### config.mk
export PLATFORM = ihp-sg13g2
export DESIGN_NAME = pipe_stage_elastic
export DESIGN_NICKNAME = d
export VERILOG_FILES = /design/src/rtl/pipe_stage_elastic_pkg.sv /design/src/rtl/pipe_stage_elastic.sv
export SDC_FILE = /design/constraint.sdc
export NUM_CORES = 1
export LEC_CHECK = 0
export ABC_AREA = 1
export BUFFER_PORTS_ARGS = -buffer_cell sg13g2_buf_1
export CORE_ASPECT_RATIO = 1.1
export CORE_MARGIN = 20
export CORE_UTILIZATION = 56
export DETAILED_ROUTE_END_ITERATION = 10
export GPL_TIMING_DRIVEN = 1
export PLACE_DENSITY = 0.87
export REMOVE_ABC_BUFFERS = 1
export SLEW_MARGIN = 40
export SYNTH_ARGS = -nofsm -noshare
export SYNTH_HDL_FRONTEND = slang
export SYNTH_SLANG_ARGS = --single-unit
### constraint.sdc
create_clock -name clk -period 3.4 [get_ports clk]
set_input_delay 0.34 -clock clk [delete_from_list [all_inputs] [get_ports clk]]
set_output_delay 0.34 -clock clk [all_outputs]
set_load 0.02 [all_outputs]
### src/rtl/pipe_stage_elastic_pkg.sv
// Shared types for the elastic pipeline-stage register.
// The state enum decodes the two entry valids for debug visibility and assertions.
package pipe_types;

   typedef enum logic [1:0] {
      PS_EMPTY = 2'd0,
      PS_ONE   = 2'd1,
      PS_TWO   = 2'd2
   } pipe_state_e;

   function automatic pipe_state_e decode_state(input logic main_v, input logic skid_v);
      if (skid_v)      return PS_TWO;
      else if (main_v) return PS_ONE;
      else             return PS_EMPTY;
   endfunction

endpackage

### src/rtl/pipe_stage_elastic.sv
// Elastic pipeline-stage register: two-entry skid buffer with a flop-driven in_ready,
// flush with NOP bubble insertion and a saturating back-pressure stall counter.
module pipe_stage_elastic
   import pipe_types::*;
#(
   parameter int                 WIDTH     = 32,
   parameter logic [WIDTH-1:0]   NOP_VALUE = '0,
   parameter int                 CNT_WIDTH = 32
) (
   input  logic                 clk,
   input  logic                 rst,
   input  logic                 flush,
   input  logic                 clr_stats,
   input  logic                 in_valid,
   output logic                 in_ready,
   input  logic [WIDTH-1:0]     in_data,
   output logic                 out_valid,
   input  logic                 out_ready,
   output logic [WIDTH-1:0]     out_data,
   output logic [1:0]           occupancy,
   output logic [CNT_WIDTH-1:0] stall_cycles
);

   logic [WIDTH-1:0]     main_q, main_d;
   logic [WIDTH-1:0]     skid_q, skid_d;
   logic                 main_v, main_v_d;
   logic                 skid_v, skid_v_d;
   logic [CNT_WIDTH-1:0] stall_q, stall_d;
   pipe_state_e          state;
   logic                 accept;
   logic                 drain;

   assign state        = decode_state(main_v, skid_v);
   assign accept       = in_valid & in_ready;
   assign drain        = out_valid & out_ready;

   assign out_valid    = main_v;
   assign in_ready     = ~skid_v;
   assign out_data     = main_v ? main_q : NOP_VALUE;
   assign occupancy    = {1'b0, main_v} + {1'b0, skid_v};
   assign stall_cycles = stall_q;

   always_comb begin
      main_d   = main_q;
      skid_d   = skid_q;
      main_v_d = main_v;
      skid_v_d = skid_v;
      if (flush) begin
         // Data flops keep stale contents; out_data is masked while invalid.
         main_v_d = 1'b0;
         skid_v_d = 1'b0;
      end else begin
         unique case (state)
            PS_EMPTY: begin
               if (accept) begin
                  main_v_d = 1'b1;
                  main_d   = in_data;
               end
            end
            PS_ONE: begin
               if (accept && drain) begin
                  main_d = in_data;
               end else if (accept) begin
                  skid_v_d = 1'b1;
                  skid_d   = in_data;
               end else if (drain) begin
                  main_v_d = 1'b0;
               end
            end
            PS_TWO: begin
               if (drain) begin
                  main_d   = skid_q;
                  skid_v_d = 1'b0;
               end
            end
            default: begin
               main_v_d = 1'b0;
               skid_v_d = 1'b0;
            end
         endcase
      end
   end

   always_comb begin
      stall_d = stall_q;
      if (clr_stats) begin
         stall_d = '0;
      end else if (out_valid && !out_ready && (stall_q != {CNT_WIDTH{1'b1}})) begin
         stall_d = stall_q + 1'b1;
      end
   end

   always_ff @(posedge clk or posedge rst) begin
      if (rst) begin
         main_q  <= NOP_VALUE;
         skid_q  <= NOP_VALUE;
         main_v  <= 1'b0;
         skid_v  <= 1'b0;
         stall_q <= '0;
      end else begin
         main_q  <= main_d;
         skid_q  <= skid_d;
         main_v  <= main_v_d;
         skid_v  <= skid_v_d;
         stall_q <= stall_d;
      end
   end

`ifndef SYNTHESIS
   a_skid_needs_main: assert property (@(posedge clk) disable iff (rst) skid_v |-> main_v);
   a_no_accept_full:  assert property (@(posedge clk) disable iff (rst) skid_v |-> !accept);
   a_stall_monotonic: assert property (@(posedge clk) disable iff (rst)
                                       !clr_stats |=> stall_q >= $past(stall_q));
`endif

endmodule

### ihp-sg13g2_excerpts/config.mk
# Some lines of ihp-sg13g2/config.mk
# A value set with ?= is a default, which the design's own settings replace.
export DONT_USE_CELLS += \
sg13g2_lgcp_1 \
sg13g2_sighold \
sg13g2_slgcp_1 \
sg13g2_dfrbp_2
export IO_PLACER_V ?= Metal2
export IO_PLACER_H ?= Metal3
export MIN_ROUTING_LAYER    ?= Metal2
export MAX_ROUTING_LAYER    ?= Metal5
### ihp-sg13g2_excerpts/tech.lef
# Some lines of ihp-sg13g2/lef/sg13g2_tech.lef
LAYER Metal2
  TYPE ROUTING ;
  DIRECTION VERTICAL ;
  PITCH 0.48 ;
  WIDTH 0.20 ;
END Metal2
LAYER Metal3
  TYPE ROUTING ;
  DIRECTION HORIZONTAL ;
  PITCH 0.42 ;
  WIDTH 0.20 ;
END Metal3
LAYER Metal4
  TYPE ROUTING ;
  DIRECTION VERTICAL ;
  PITCH 0.48 ;
  WIDTH 0.20 ;
END Metal4
LAYER Metal5
  TYPE ROUTING ;
  DIRECTION HORIZONTAL ;
  PITCH 0.42 ;
  WIDTH 0.20 ;
END Metal5
# Some lines of ihp-sg13g2/lef/sg13g2_stdcell.lef
SITE CoreSite
  CLASS CORE ;
  SIZE 0.48 BY 3.78 ;
END CoreSite
### ihp-sg13g2_excerpts/setRC.tcl
# Some lines of ihp-sg13g2/setRC.tcl
# Resistance in kohm and capacitance in pF, per um of wire. Final timing uses extracted values instead.
set_layer_rc -layer Metal2 -resistance 2.53519E-03 -capacitance 1.69121E-04
set_layer_rc -layer Metal3 -resistance 1.54329E-03 -capacitance 1.82832E-04
set_layer_rc -layer Metal4 -resistance 6.31424E-04 -capacitance 1.66454E-04
set_layer_rc -layer Metal5 -resistance 6.84051E-04 -capacitance 8.57431E-05
set_wire_rc -signal -resistance 2.07259E-03 -capacitance 1.73072E-04
set_wire_rc -clock -resistance 2.48603E-03 -capacitance 1.44812E-04
### ihp-sg13g2_excerpts/cells.lib
/* Parts of the Liberty data used for synthesis and timing (excerpt, values as in the source).
   Cells: for some kinds of gate, the type with the most instances after synthesis (run 1). Some
   cells of the worst setup path after synthesis (run 1) are included. Some of that path's arcs have
   their delay table, with only the index points near the path's slews and loads. Other cells,
   attributes and tables are omitted. */
/* ihp-sg13g2/lib/sg13g2_stdcell_typ_1p20V_25C.lib */
library (sg13g2_stdcell_typ_1p20V_25C) {
  delay_model : table_lookup;
  capacitive_load_unit (1,pf);
  leakage_power_unit : "1pW";
  time_unit : "1ns";
  voltage_unit : "1V";
  nom_temperature : 25;
  nom_voltage : 1.2;
  operating_conditions (sg13g2_stdcell_typ_1p20V_25C) {
    process : 1;
    temperature : 25;
    voltage : 1.2;
  }
  lu_table_template (TIMING_DELAY_7x7ds1) {
    variable_1 : input_net_transition;
    variable_2 : total_output_net_capacitance;
  }
  cell (sg13g2_buf_4) {
    area : 14.5152;
    pin (X) {
      direction : "output";
      function : "A";
      max_capacitance : 1.2;
      timing () {
        related_pin : "A";
        timing_sense : positive_unate;
        timing_type : combinational;
        cell_fall (TIMING_DELAY_7x7ds1) {
          index_1 ("0.0186, 0.0966");
          index_2 ("0.001, 0.0936");
          values ( \
            "0.0624446, 0.126646", \
            "0.0998451, 0.165055" \
          );
        }
      }
    }
    pin (A) {
      direction : "input";
      capacitance : 0.00370215;
    }
  }
  cell (sg13g2_buf_8) {
    area : 23.5872;
    pin (X) {
      direction : "output";
      function : "A";
      max_capacitance : 2.4;
      timing () {
        related_pin : "A";
        timing_sense : positive_unate;
        timing_type : combinational;
        cell_fall (TIMING_DELAY_7x7ds1) {
          index_1 ("0.0186, 0.0966, 0.174");
          index_2 ("0.001, 0.1872");
          values ( \
            "0.0630408, 0.128584", \
            "0.100198, 0.166951", \
            "0.124937, 0.193854" \
          );
        }
      }
    }
    pin (A) {
      direction : "input";
      capacitance : 0.00856578;
    }
  }
  cell (sg13g2_dfrbpq_1) {
    area : 48.9888;
    cell_leakage_power : 510.516;
    pin (Q) {
      direction : "output";
      function : "IQ";
      max_capacitance : 0.3;
      timing () {
        related_pin : "CLK";
        timing_sense : non_unate;
        timing_type : rising_edge;
        cell_rise (TIMING_DELAY_7x7ds1) {
          index_1 ("0.0186, 0.0966");
          index_2 ("0.0234, 0.039");
          values ( \
            "0.221556, 0.264872", \
            "0.259702, 0.303134" \
          );
        }
      }
    }
    pin (CLK) {
      direction : "input";
      capacitance : 0.00276968;
    }
    pin (D) {
      direction : "input";
      capacitance : 0.00141962;
    }
    pin (RESET_B) {
      direction : "input";
      capacitance : 0.00508666;
    }
    ff (IQ,IQN) {
      clear : "RESET_B'";
      clocked_on : "CLK";
      next_state : "D";
    }
  }
  cell (sg13g2_inv_1) {
    area : 5.4432;
    cell_leakage_power : 63.0032;
    pin (Y) {
      direction : "output";
      function : "!(A)";
      max_capacitance : 0.3;
    }
    pin (A) {
      direction : "input";
      capacitance : 0.00286745;
    }
  }
  cell (sg13g2_nand2_1) {
    area : 7.2576;
    cell_leakage_power : 81.2456;
    pin (Y) {
      direction : "output";
      function : "!(A*B)";
      max_capacitance : 0.3;
      timing () {
        related_pin : "A";
        timing_sense : negative_unate;
        timing_type : combinational;
        cell_fall (TIMING_DELAY_7x7ds1) {
          index_1 ("0.0186, 0.0966");
          index_2 ("0.001, 0.0234, 0.039");
          values ( \
            "0.0301493, 0.124142, 0.187883", \
            "0.0529312, 0.165599, 0.230177" \
          );
        }
      }
    }
    pin (A) {
      direction : "input";
      capacitance : 0.00288593;
    }
    pin (B) {
      direction : "input";
      capacitance : 0.00297812;
    }
  }
  cell (sg13g2_nand2_2) {
    area : 10.8864;
    pin (Y) {
      direction : "output";
      function : "!(A*B)";
      max_capacitance : 0.6;
      timing () {
        related_pin : "A";
        timing_sense : negative_unate;
        timing_type : combinational;
        cell_fall (TIMING_DELAY_7x7ds1) {
          index_1 ("0.0186, 0.0966, 0.174");
          index_2 ("0.001, 0.0468");
          values ( \
            "0.027759, 0.128487", \
            "0.0486642, 0.169885", \
            "0.0604594, 0.205843" \
          );
        }
      }
    }
    pin (A) {
      direction : "input";
      capacitance : 0.00559162;
    }
    pin (B) {
      direction : "input";
      capacitance : 0.00571313;
    }
  }
  cell (sg13g2_nand4_1) {
    area : 10.8864;
    pin (Y) {
      direction : "output";
      function : "!(A*B*C*D)";
      max_capacitance : 0.3;
      timing () {
        related_pin : "A";
        timing_sense : negative_unate;
        timing_type : combinational;
        cell_fall (TIMING_DELAY_7x7ds1) {
          index_1 ("0.0966, 0.174");
          index_2 ("0.001, 0.0234");
          values ( \
            "0.0832838, 0.269501", \
            "0.101703, 0.302745" \
          );
        }
      }
    }
    pin (A) {
      direction : "input";
      capacitance : 0.00287103;
    }
    pin (B) {
      direction : "input";
      capacitance : 0.00301034;
    }
    pin (C) {
      direction : "input";
      capacitance : 0.00302907;
    }
    pin (D) {
      direction : "input";
      capacitance : 0.00299934;
    }
  }
  cell (sg13g2_nor3_2) {
    area : 16.3296;
    pin (Y) {
      direction : "output";
      function : "!(A+B+C)";
      max_capacitance : 0.6;
      timing () {
        related_pin : "C";
        timing_sense : negative_unate;
        timing_type : combinational;
        cell_rise (TIMING_DELAY_7x7ds1) {
          index_1 ("0.0186, 0.0966, 0.174, 0.3294, 0.6408");
          index_2 ("0.001, 0.0468, 0.078");
          values ( \
            "0.0462979, 0.253526, 0.390759", \
            "0.0695274, 0.282839, 0.420789", \
            "0.0837911, 0.313448, 0.451341", \
            "0.103388, 0.372808, 0.514885", \
            "0.131708, 0.469908, 0.631673" \
          );
        }
      }
    }
    pin (A) {
      direction : "input";
      capacitance : 0.00575969;
    }
    pin (B) {
      direction : "input";
      capacitance : 0.0057518;
    }
    pin (C) {
      direction : "input";
      capacitance : 0.00557185;
    }
  }
  cell (sg13g2_o21ai_1) {
    area : 9.072;
    cell_leakage_power : 126.64;
    pin (Y) {
      direction : "output";
      function : "!((A1+A2)*B1)";
      max_capacitance : 0.3;
    }
    pin (A1) {
      direction : "input";
      capacitance : 0.00337155;
    }
    pin (A2) {
      direction : "input";
      capacitance : 0.0033406;
    }
    pin (B1) {
      direction : "input";
      capacitance : 0.00320963;
    }
  }
}
; Use of the excerpt's cells after synthesis (run 1)
[synth_cell_usage]
columns = lib_cell, n, total_area_um2
row1 = nand2_1, 166, 1204.8
row2 = dfrbpq_1, 98, 4800.9
row3 = inv_1, 96, 522.5
row4 = o21ai_1, 65, 589.7
row5 = nand4_1, 11, 119.8
row6 = nor3_2, 6, 98.0
row7 = nand2_2, 3, 32.7
row8 = buf_8, 2, 47.2
row9 = buf_4, 2, 29.0
row10 = other types (14), 167, 1732.8
row11 = all cells, 616, 9177.2

; Slew, load and delay along the worst setup path after synthesis (run 1)
; Ideal clock, no wire load.
[synth_path_start]
kind = reg2reg
launch_clock_arrival_ns = 0.0000
[synth_path_arcs]
columns = lib_cell, arc, edges, input_slew_ns, fanout, output_load_pF, arc_delay_ns, out_arrival_ns
row1 = dfrbpq_1, CLK->Q, rise->rise, 0.0000, 6, 0.0382, 0.2534, 0.2534
row2 = nand2_2, A->Y, rise->fall, 0.1623, 3, 0.0105, 0.0880, 0.3414
row3 = nor3_2, C->Y, fall->rise, 0.0666, 4, 0.0118, 0.1105, 0.4520
row4 = nand4_1, A->Y, rise->fall, 0.1154, 3, 0.0111, 0.1730, 0.6250
row5 = nor3_2, C->Y, fall->rise, 0.1650, 4, 0.0118, 0.1360, 0.7610
row6 = nand4_1, A->Y, rise->fall, 0.1288, 3, 0.0111, 0.1774, 0.9384
row7 = nor3_2, C->Y, fall->rise, 0.1670, 4, 0.0118, 0.1365, 1.0748
row8 = nand4_1, A->Y, rise->fall, 0.1290, 3, 0.0111, 0.1774, 1.2523
row9 = nor3_2, C->Y, fall->rise, 0.1670, 4, 0.0118, 0.1365, 1.3888
row10 = nand4_1, A->Y, rise->fall, 0.1290, 3, 0.0111, 0.1774, 1.5662
row11 = nor3_2, C->Y, fall->rise, 0.1670, 3, 0.0107, 0.1306, 1.6968
row12 = nand4_1, A->Y, rise->fall, 0.1224, 3, 0.0133, 0.1942, 1.8911
row13 = nor3_2, C->Y, fall->rise, 0.1880, 4, 0.0118, 0.1407, 2.0318
row14 = nand4_1, A->Y, rise->fall, 0.1319, 1, 0.0036, 0.1136, 2.1454
row15 = buf_4, A->X, fall->fall, 0.0938, 6, 0.0197, 0.1116, 2.2571
row16 = nand2_2, A->Y, fall->rise, 0.0323, 5, 0.0166, 0.0477, 2.3048
row17 = nand2_2, A->Y, rise->fall, 0.0587, 1, 0.0036, 0.0447, 2.3495
row18 = buf_4, A->X, fall->fall, 0.0310, 8, 0.0339, 0.0913, 2.4407
row19 = buf_8, A->X, fall->fall, 0.0406, 10, 0.0284, 0.0832, 2.5240
row20 = nand2_1, A->Y, fall->rise, 0.0269, 1, 0.0029, 0.0307, 2.5547
row21 = nand2_1, A->Y, rise->fall, 0.0309, 1, 0.0014, 0.0356, 2.5903
[synth_path_end]
arrival_time_ns = 2.5903
t_required_ns = 3.2807
slack_ns = 0.6905

==> flow_metrics.py, run 1 <==
metrics = {
    "yosys": {
        "syn_area_mm2": 0.00918,
        "synth_seq_cells": 98,
        "yosys_warnings": 1,
        "synthTopCellsByCount": "nand2_1, dfrbpq_1, inv_1",
        "yosysSeqAreaShare_pct": 52.3,
        "synth_cells": 616,
        "yosysTopAreaCell": "dfrbpq_1",
        "synth_area_leaders": "dfrbpq_1, nand2_1, o21ai_1",
        "synth_cell_types": 23,
        "yosysTopAreaCellShare_pct": 52.3,
        "synth_ff_type": "dfrbpq_1",
        "yosysMostFrequentCell": "nand2_1",
        "synth.avg_cell_area_um2": 14.9,
    },
    "sta": {
        "setup_viol": 0,
        "drv_fanout": 1,
        "final_hold_viol_count": 0,
        "setup_tns_ns": 0,
        "worstMarginPinSlew_ns": 0.374,
        "min_period_over_period_pct": 94.0,
        "fin_skew_ns": 0.00968,
        "hold-worst-slack_ns": 0.185,
        "relSlewSlack_pct": 85.1,
        "max_freq_mhz": 313,
        "post-route-min-period_ns": 3.20,
        "slew_violations": 0,
    },
    "pwr": {
        "p_sw_share_pct": 18.7,
        "p_seq_share_pct": 66.1,
        "powerDensity_mw_per_mm2": 263,
        "p_switching_w": 0.000522,
        "p_leak_nw": 357,
        "vdd_drop_max_mv": 5.51,
        "pwr-share-comb_pct": 10.0,
        "p_int_w": 0.00228,
        "power.total_w": 0.00280,
        "power.share.clock_pct": 23.9,
    },
    "worst_setup_path": {
        "path_max_fanout": 8,
        "reg2reg_depth": 19,
        "cp-end-kind": "flip-flop",
        "cp-start-kind": "flip-flop",
        "critPathArrivalTime_ns": 3.43,
        "crit_required_ns": 3.63,
        "crit_type": "flip-flop to flip-flop",
    },
    "outcome": {
        "violations": "max-fanout violations",
        "status": "finished, violations left",
    },
    "floorplan": {
        "coreArea_mm2": 0.0156,
        "die_h_um": 174,
        "die_area_mm2": 0.0282,
        "row_count": 34,
        "num_tap_cells": 0,
        "ios": 106,
        "initial_core_util_pct": 58.8,
        "die_w_um": 162,
    },
    "grt": {
        "grt_max_degree": 17,
        "grt_pass1_wl_um": 28000,
        "grt_use_total_pct": 8.50,
        "grt_remaining_overflow": 0,
        "antenna_found_initial": 0,
        "first_global_vias": 4375,
    },
    "place": {
        "hpwl_um": 13800,
        "place_congestion": 0.545,
        "placed_area_mm2": 0.0101,
        "placed_cells": 751,
        "io_buffers": 105,
    },
    "route": {
        "routedWlPerCell_um": 22.7,
        "vias": 4480,
        "viasPerCell": 5.66,
        "drtIter0Drc": 220,
        "firstDrtPassIters": 4,
        "ant_nets": 0,
        "drcViolationCount": 0,
        "drt_wl_total_um": 17900,
    },
    "clocking": {
        "cts_root_buf": "buf_4",
        "ctsHtreeMaxLevel": 4,
        "cts.sink_count": 98,
        "cts_buffer_depth": 2,
        "path_clk_slew_ns": 0.04,
        "hold_buffers": 0,
        "clkLatencyLatePin_ns": 0.35,
        "cts_tree": "done",
        "cts_buffers": 17,
    },
    "cells_and_area": {
        "area_growth_pct": 16.0,
        "final_nets": 817,
        "drive_gt1_share_pct": 3.79,
        "n_fill_cell": 796,
        "multi_input_area_mm2": 0.00354,
        "num_antenna_cells": 0,
        "ff_latch_area_mm2": 0.00480,
        "final_cell_area_mm2": 0.0106,
        "stdcell_count": 791,
    },
    "hold_path": {
        "holdPathStages": 3,
        "hold_class": "primary input to flip-flop",
    },
    "flow_run": {
        "maxCapViolations": 0,
    },
}
==> stage by stage <==
step                worst slack, ns  util [%]
floorplan                     0.303         -
global placement              0.382      64.7
detailed placement            0.150      64.7
CTS                           0.115      67.7
global route                -0.0914      68.2
finish                        0.204      68.2
==> layout by cell type, fill, tap and decap left out, drive strengths merged <==
| master | n |
|---|---|
| buf | 197 |
| nand2 | 169 |
| inv | 110 |
| dfrbpq | 98 |
| o21ai | 65 |
| mux2 | 32 |
| nor3 | 32 |
| nand3 | 31 |
| nor2 | 30 |
| nand4 | 11 |
| a21oi | 4 |
| xnor2 | 3 |
| nand2b | 2 |
| nor2b | 2 |
| xor2 | 2 |
| and2 | 1 |
| a21o | 1 |
| nand3b | 1 |
==> flip-flops by register name, summed over array words and instances (netlist names) <==
name and flops:
stall_cycles 32, main_q 32, skid_v 1, out_valid 1, skid_q 32
==> cell families (layout without fill, tap and decap cells) <==
logic type             count (synthesis)  after routing  share of synthesized area [%]
flip-flops                            98             98                           52.3
AO/OA/AOI/OAI                         70             70                           6.96
multiplexers                          32             32                           6.33
buffers and inverters                132            307                           9.11
AND/OR/NAND/NOR                      279            279                           24.5
XOR/XNOR                               5              5                          0.791
==> worst max-delay path, stage by stage (launching register included) <==
cell      delay [ns]
dfrbpq_1        0.25
nand2_2         0.09
nor3_2          0.13
nand4_1         0.20
nor3_2          0.17
nand4_1         0.22
nor3_2          0.17
nand4_1         0.22
nor3_2          0.16
nand4_1         0.21
nor3_2          0.15
nand4_1         0.12
buf_2           0.12
nor3_2          0.14
nand4_1         0.21
nand2_2         0.09
buf_2           0.14
buf_2           0.15
nand3_1         0.10
nand2_1         0.05
==> layer usage <==
metal	routed length, um	GRT usage [%]	part of all wire (%)
Metal5	0	0	0
Metal4	536	0	3.0
Metal3	7980	13.3	45
Metal2	9410	21.6	52
==> final cells by class <==
cell class / instances / share of cell area, %
Clock buffer: 17 / 3.68
Multi-Input combinational cell: 386 / 33.3
Sequential cell: 98 / 45.1
Inverter: 96 / 4.91
Timing Repair Buffer: 180 / 12.3
Clock inverter: 14 / 0.716
==> worst paths after layout <==
kind	startpoint	endpoint	slack (ns)
min in group asynchronous	rst	stall_cycles[20]	0.31
worst min-delay path	in_data[27]	skid_q[27]	0.19
worst max-delay path	stall_cycles[0]	stall_cycles[10]	0.20
worst max register to register	stall_cycles[0]	stall_cycles[10]	0.20
max in group asynchronous	rst	main_q[0]	2.33
worst min register to register	skid_q[3]	skid_q[3]	0.29
==> repair_timing <==
| action | 4_1_cts | 5_1_grt |
|---|---|---|
| endpoints found under the setup margin | 0 | 30 |
| gates resized for setup | 0 | 3 |
| setup buffers | 0 | 9 |
==> power by group through the flow <==
| stage | Clock, W | Combinational (W) | Sequential, W |
|---|---|---|---|
| after global routing | 0.000714 | 0.000314 | 0.00186 |
| after floorplan | 0 | 0.000184 | 0.00186 |
| after detailed placement | 0 | 0.000278 | 0.00187 |
| after CTS | 0.000675 | 0.000284 | 0.00185 |
| after global placement | 0 | 0.000267 | 0.00186 |
| final | 0.000668 | 0.000281 | 0.00185 |
(Power assumes the default switching activity.)
==> inputs of run 2 (changes only) <==
--- a/config.mk
+++ b/config.mk
@@ -7,8 +7,7 @@
 export LEC_CHECK = 0
 export ABC_AREA = 1
 export BUFFER_PORTS_ARGS = -buffer_cell sg13g2_buf_1
-export CORE_ASPECT_RATIO = 1.1
-export CORE_MARGIN = 20
+export CORE_ASPECT_RATIO = 1.25
 export CORE_UTILIZATION = 56
 export DETAILED_ROUTE_END_ITERATION = 10
 export GPL_TIMING_DRIVEN = 1
==> flow_metrics.py, run 2 (synthesis gave the netlist of run 1 again) <==
metrics = {
    "outcome": {
        "status": "finished, violations left",
        "violations": "max-fanout violations",
    },
    "clocking": {
        "cts_buffer_depth": 2,
        "cts_tree": "done",
        "cts_root_buf": "buf_8",
        "cts.sink_count": 98,
        "cts_buffers": 17,
        "hold_buffers": 0,
        "path_clk_slew_ns": 0.03,
        "clkLatencyLatePin_ns": 0.30,
        "ctsHtreeMaxLevel": 4,
    },
    "route": {
        "firstDrtPassIters": 4,
        "routedWlPerCell_um": 22.3,
        "routed-wl-metal4_um": 612,
        "viasPerCell": 5.68,
        "ant_nets": 0,
        "routedLengthmetal2_um": 9600,
        "drcViolationCount": 0,
        "drtIter0Drc": 343,
        "drt_wl_total_um": 17700,
        "wl_metal3_um": 7360,
        "vias": 4489,
    },
    "floorplan": {
        "initial_core_util_pct": 57.4,
        "row_count": 37,
        "die_h_um": 178,
        "die_w_um": 150,
        "coreArea_mm2": 0.0160,
        "die_area_mm2": 0.0266,
        "ios": 106,
        "num_tap_cells": 0,
    },
    "sta": {
        "slew_violations": 0,
        "relSlewSlack_pct": 84.5,
        "worstMarginPinSlew_ns": 0.389,
        "min_period_over_period_pct": 93.2,
        "max_freq_mhz": 315,
        "post-route-min-period_ns": 3.17,
        "fin_skew_ns": 0.00581,
        "final_hold_viol_count": 0,
        "drv_fanout": 1,
        "setup_tns_ns": 0,
        "final.setup.worst_slack_ns": 0.230,
        "setup_viol": 0,
    },
    "cells_and_area": {
        "drive_gt1_share_pct": 3.92,
        "fin_util_pct": 68.8,
        "area_growth_pct": 19.8,
        "final_common_cell": "buf_1",
        "stdcell_count": 790,
        "final_cell_area_mm2": 0.0110,
        "layout_common_cells": "buf_1, nand2_1, inv_1, dfrbpq_1, o21ai_1",
        "num_antenna_cells": 0,
        "final_nets": 816,
    },
    "worst_setup_path": {
        "slowest_delay_ns": 0.24,
        "crit_type": "flip-flop to flip-flop",
        "worstPathCellList": "nand2_2 -> nor3_2 -> nand4_1 -> nor3_2 -> nand4_1 -> buf_2 -> nor3_2 -> nand4_1 -> nor3_2 -> nand4_1 -> nor3_2 -> nand4_1 -> buf_2 -> nor3_2 -> nand4_1 -> nand2_2 -> buf_2 -> buf_1 -> nand3_1 -> nand2_1",
        "cp-end-kind": "flip-flop",
        "path_max_fanout": 8,
        "cp-start-kind": "flip-flop",
        "critPathArrivalTime_ns": 3.34,
        "crit_required_ns": 3.57,
        "cp_slowest_cell": "dfrbpq_1",
    },
    "place": {
        "placed_area_mm2": 0.0101,
        "pre_cts_slack_ns": 0.242,
        "placed_cells": 748,
        "place_congestion": 0.517,
        "hpwl_um": 13900,
        "io_buffers": 105,
    },
    "grt": {
        "grt_max_degree": 17,
        "grt_use_total_pct": 9.11,
        "grt_remaining_overflow": 0,
        "grt_pass1_wl_um": 28200,
        "antenna_found_initial": 0,
        "first_global_vias": 4418,
    },
    "hold_path": {
        "hold_class": "primary input to flip-flop",
    },
    "pwr": {
        "vdd_drop_max_mv": 3.20,
        "p_leak_nw": 381,
        "powerDensity_mw_per_mm2": 291,
    },
    "flow_run": {
        "maxCapViolations": 0,
    },
}
[run 2: worst max-delay path, delay by kind of cell (launching register included)]
family	cells	cell delay, ns
flops	1	0.24
buf+inv	4	0.53
simple gates	16	2.29
[run 2: layout make-up]
| class | count | area, um2 |
|---|---|---|
| Timing Repair Buffer | 179 | 1310 |
| Fill cell | 744 | 4980 |
| Clock buffer | 17 | 749 |
| Sequential cell | 98 | 4800 |
| Multi-Input combinational cell | 386 | 3540 |
| Inverter | 96 | 523 |
| Clock inverter | 14 | 76.2 |
[run 2: final timing paths]
check / to / slack (ns) / depth (start not counted) / from
setup / recovery: stall_cycles[16] / 0.23 / 20 / stall_cycles[0]
setup reg to reg: stall_cycles[16] / 0.23 / 20 / stall_cycles[0]
hold / removal: skid_q[19] / 0.24 / 3 / in_data[19]
hold reg to reg: skid_q[12] / 0.29 / 2 / skid_q[12]
max in group asynchronous: main_q[11] / 2.17 / 6 / rst
min in group asynchronous: stall_cycles[17] / 0.38 / 2 / rst
[run 2: layer usage]
metal | track usage (%) | vias to the layer above | part of all wire, %
Metal1 | - | 2362 | -
Metal2 | 23.8 | 1990 | 54
Metal3 | 13.4 | 135 | 42
Metal4 | 0.308 | 2 | 3.5
Metal5 | 0 | - | 0.42
[run 2: what timing repair did]
action	CTS	global route
setup endpoints to repair	0	31
setup buffers	0	11
gates resized for setup	0	1
[run 2: metrics by stage]
step           power, W  hold WS (ns)
2_1_floorplan   0.00205         0.268
3_3_place_gp    0.00212         0.278
3_5_place_dp    0.00215         0.282
4_1_cts         0.00322         0.218
5_1_grt         0.00331         0.232
6_report        0.00320         0.237
[run 2: power by group]
part,switching [W],internal (W)
registers,0.0000652,0.00179
clock network,0.000350,0.000716
logic,0.000161,0.000119
total,0.000577,0.00263
==> inputs of run 3 (changes only) <==
--- a/config.mk
+++ b/config.mk
@@ -7,11 +7,13 @@
 export LEC_CHECK = 0
 export ABC_AREA = 1
 export BUFFER_PORTS_ARGS = -buffer_cell sg13g2_buf_1
+export CELL_PAD_IN_SITES_DETAIL_PLACEMENT = 1
+export CELL_PAD_IN_SITES_GLOBAL_PLACEMENT = 1
 export CORE_ASPECT_RATIO = 1.25
-export CORE_UTILIZATION = 56
+export CORE_UTILIZATION = 43
 export DETAILED_ROUTE_END_ITERATION = 10
 export GPL_TIMING_DRIVEN = 1
-export PLACE_DENSITY = 0.87
+export PLACE_DENSITY = 0.86
 export REMOVE_ABC_BUFFERS = 1
 export SLEW_MARGIN = 40
 export SYNTH_ARGS = -nofsm -noshare
==> flow_metrics.py, run 3 (synthesis gave the netlist of run 1 again) <==
metrics = {
    "outcome": {
        "status": "finished, violations left",
        "violations": "max-fanout violations",
    },
    "worst_setup_path": {
        "slowest_delay_ns": 0.25,
        "worstReg2RegEnd": "stall_cycles[9]",
        "reg2reg_depth": 20,
        "crit_type": "flip-flop to flip-flop",
        "path_max_fanout": 8,
        "rrSetupSlack_ns": 0.22,
        "cp_slowest_cell": "dfrbpq_1",
        "cp_top_family": "simple AND/OR/NAND/NOR gates",
        "worstPathCellList": "nand2_2 -> nor3_2 -> nand4_1 -> nor3_2 -> nand4_1 -> nor3_2 -> nand4_1 -> buf_2 -> nor3_2 -> nand4_1 -> buf_2 -> nor3_2 -> nand4_1 -> nor3_2 -> nand4_1 -> nand2_2 -> buf_2 -> buf_2 -> nand3_1 -> nand2_1",
        "cp-end-kind": "flip-flop",
        "crit_required_ns": 3.57,
        "cp-start-kind": "flip-flop",
        "reg2reg_from": "stall_cycles[0]",
        "critPathBufInv": 4,
        "critPathArrivalTime_ns": 3.35,
    },
    "clocking": {
        "clkLatencyLatePin_ns": 0.30,
        "hold_buffers": 0,
        "cts.sink_count": 98,
        "ctsHtreeMaxLevel": 4,
        "cts_root_buf": "buf_8",
        "cts_buffer_depth": 2,
        "cts_buffers": 17,
        "path_clk_slew_ns": 0.03,
        "cts_tree": "done",
    },
    "cells_and_area": {
        "final_nets": 813,
        "final_common_cell": "buf_1",
        "multi_input_area_mm2": 0.00354,
        "layout_common_cells": "buf_1, nand2_1, inv_1, dfrbpq_1, o21ai_1",
        "fin_util_pct": 53.1,
        "n_fill_cell": 1492,
        "area_growth_pct": 19.6,
        "stdcell_count": 787,
        "ff_latch_area_mm2": 0.00480,
        "final_cell_area_mm2": 0.0110,
        "drive_gt1_share_pct": 3.81,
        "num_antenna_cells": 0,
    },
    "route": {
        "routedWlPerCell_um": 25.7,
        "drtIter0Drc": 273,
        "ant_nets": 0,
        "drcViolationCount": 0,
        "viasPerCell": 5.65,
        "drt_wl_total_um": 20300,
        "vias": 4446,
        "firstDrtPassIters": 4,
    },
    "sta": {
        "setup_viol": 0,
        "drv_fanout": 1,
        "max_freq_mhz": 314,
        "slew_violations": 0,
        "fin_skew_ns": 0.0107,
        "post-route-min-period_ns": 3.18,
        "setup_tns_ns": 0,
        "relSlewSlack_pct": 82.1,
        "final_hold_viol_count": 0,
        "min_period_over_period_pct": 93.6,
        "worstMarginPinSlew_ns": 0.449,
    },
    "grt": {
        "grt_max_degree": 17,
        "grt_pass1_wl_um": 32300,
        "first_global_vias": 4722,
        "antenna_found_initial": 0,
        "grt_use_total_pct": 8.54,
        "grt_remaining_overflow": 0,
    },
    "place": {
        "placed_cells": 751,
        "io_buffers": 105,
        "place_congestion": 0.545,
        "placed_area_mm2": 0.0101,
        "hpwl_um": 15400,
    },
    "hold_path": {
        "hold_start": "in_data[19]",
        "holdPathStages": 3,
        "hold_class": "primary input to flip-flop",
        "holdPathEnd": "skid_q[19]",
    },
    "floorplan": {
        "num_tap_cells": 0,
        "ios": 106,
        "die_area_mm2": 0.0329,
        "initial_core_util_pct": 44.4,
        "die_h_um": 198,
        "die_w_um": 166,
        "row_count": 42,
        "coreArea_mm2": 0.0207,
    },
    "pwr": {
        "p_leak_nw": 570,
        "powerDensity_mw_per_mm2": 294,
        "vdd_drop_max_mv": 7.11,
    },
    "flow_run": {
        "maxCapViolations": 0,
    },
}
-- run 3: layout make-up --
class,count,share of cell area [%]
clock buffers,17,6.83
repair buffers,176,11.7
inverters,96,4.76
clock inverters,14,0.694
flip-flops and latches,98,43.7
multi-input cells,386,32.3
-- run 3: worst max path at each step --
stage                    start               end  slack, ns  cells after the start
2_1_floorplan  stall_cycles[0]  stall_cycles[10]       0.30                     17
3_3_place_gp   stall_cycles[0]   stall_cycles[9]       0.30                     18
3_5_place_dp   stall_cycles[0]   stall_cycles[9]       0.03                     18
4_1_cts        stall_cycles[0]   stall_cycles[9]       0.02                     18
5_1_grt        stall_cycles[0]  stall_cycles[10]      -0.11                     20
6_report       stall_cycles[0]   stall_cycles[9]       0.22                     20
-- run 3: metrics by stage --
step | setup WS, ns | hold slack [ns] | power (W)
after global placement | 0.300 | 0.278 | 0.00213
after detailed placement | 0.0318 | 0.284 | 0.00215
final | 0.217 | 0.230 | 0.00323
after floorplan | 0.303 | 0.268 | 0.00205
after global routing | -0.107 | 0.209 | 0.00334
after CTS | 0.0200 | 0.211 | 0.00325
-- run 3: repair_timing --
| item | CTS | global route |
|---|---|---|
| gates resized for setup | 0 | 2 |
| setup buffers | 0 | 5 |
| setup endpoints to repair | 0 | 30 |
-- run 3: worst min-delay path: cells and delay by family --
family / cells / cell delay [ns]
AO/OA/AOI/OAI: 1 / 0.06
buffers and inverters: 2 / 0.09
-- run 3: report_power, final --
| part | internal, W | switching [W] |
|---|---|---|
| sequential | 0.00179 | 0.0000664 |
| clock | 0.000716 | 0.000363 |
| combinational | 0.000119 | 0.000169 |
-- run 3: per-layer routing --
metal / wire length (um) / global-route usage (%) / vias to the layer above
Metal1: - / - / 2354
Metal2: 11800 / 23.7 / 2045
Metal3: 8290 / 12.0 / 45
Metal4: 161 / 0.0421 / 2
Metal5: 7 / 0 / -
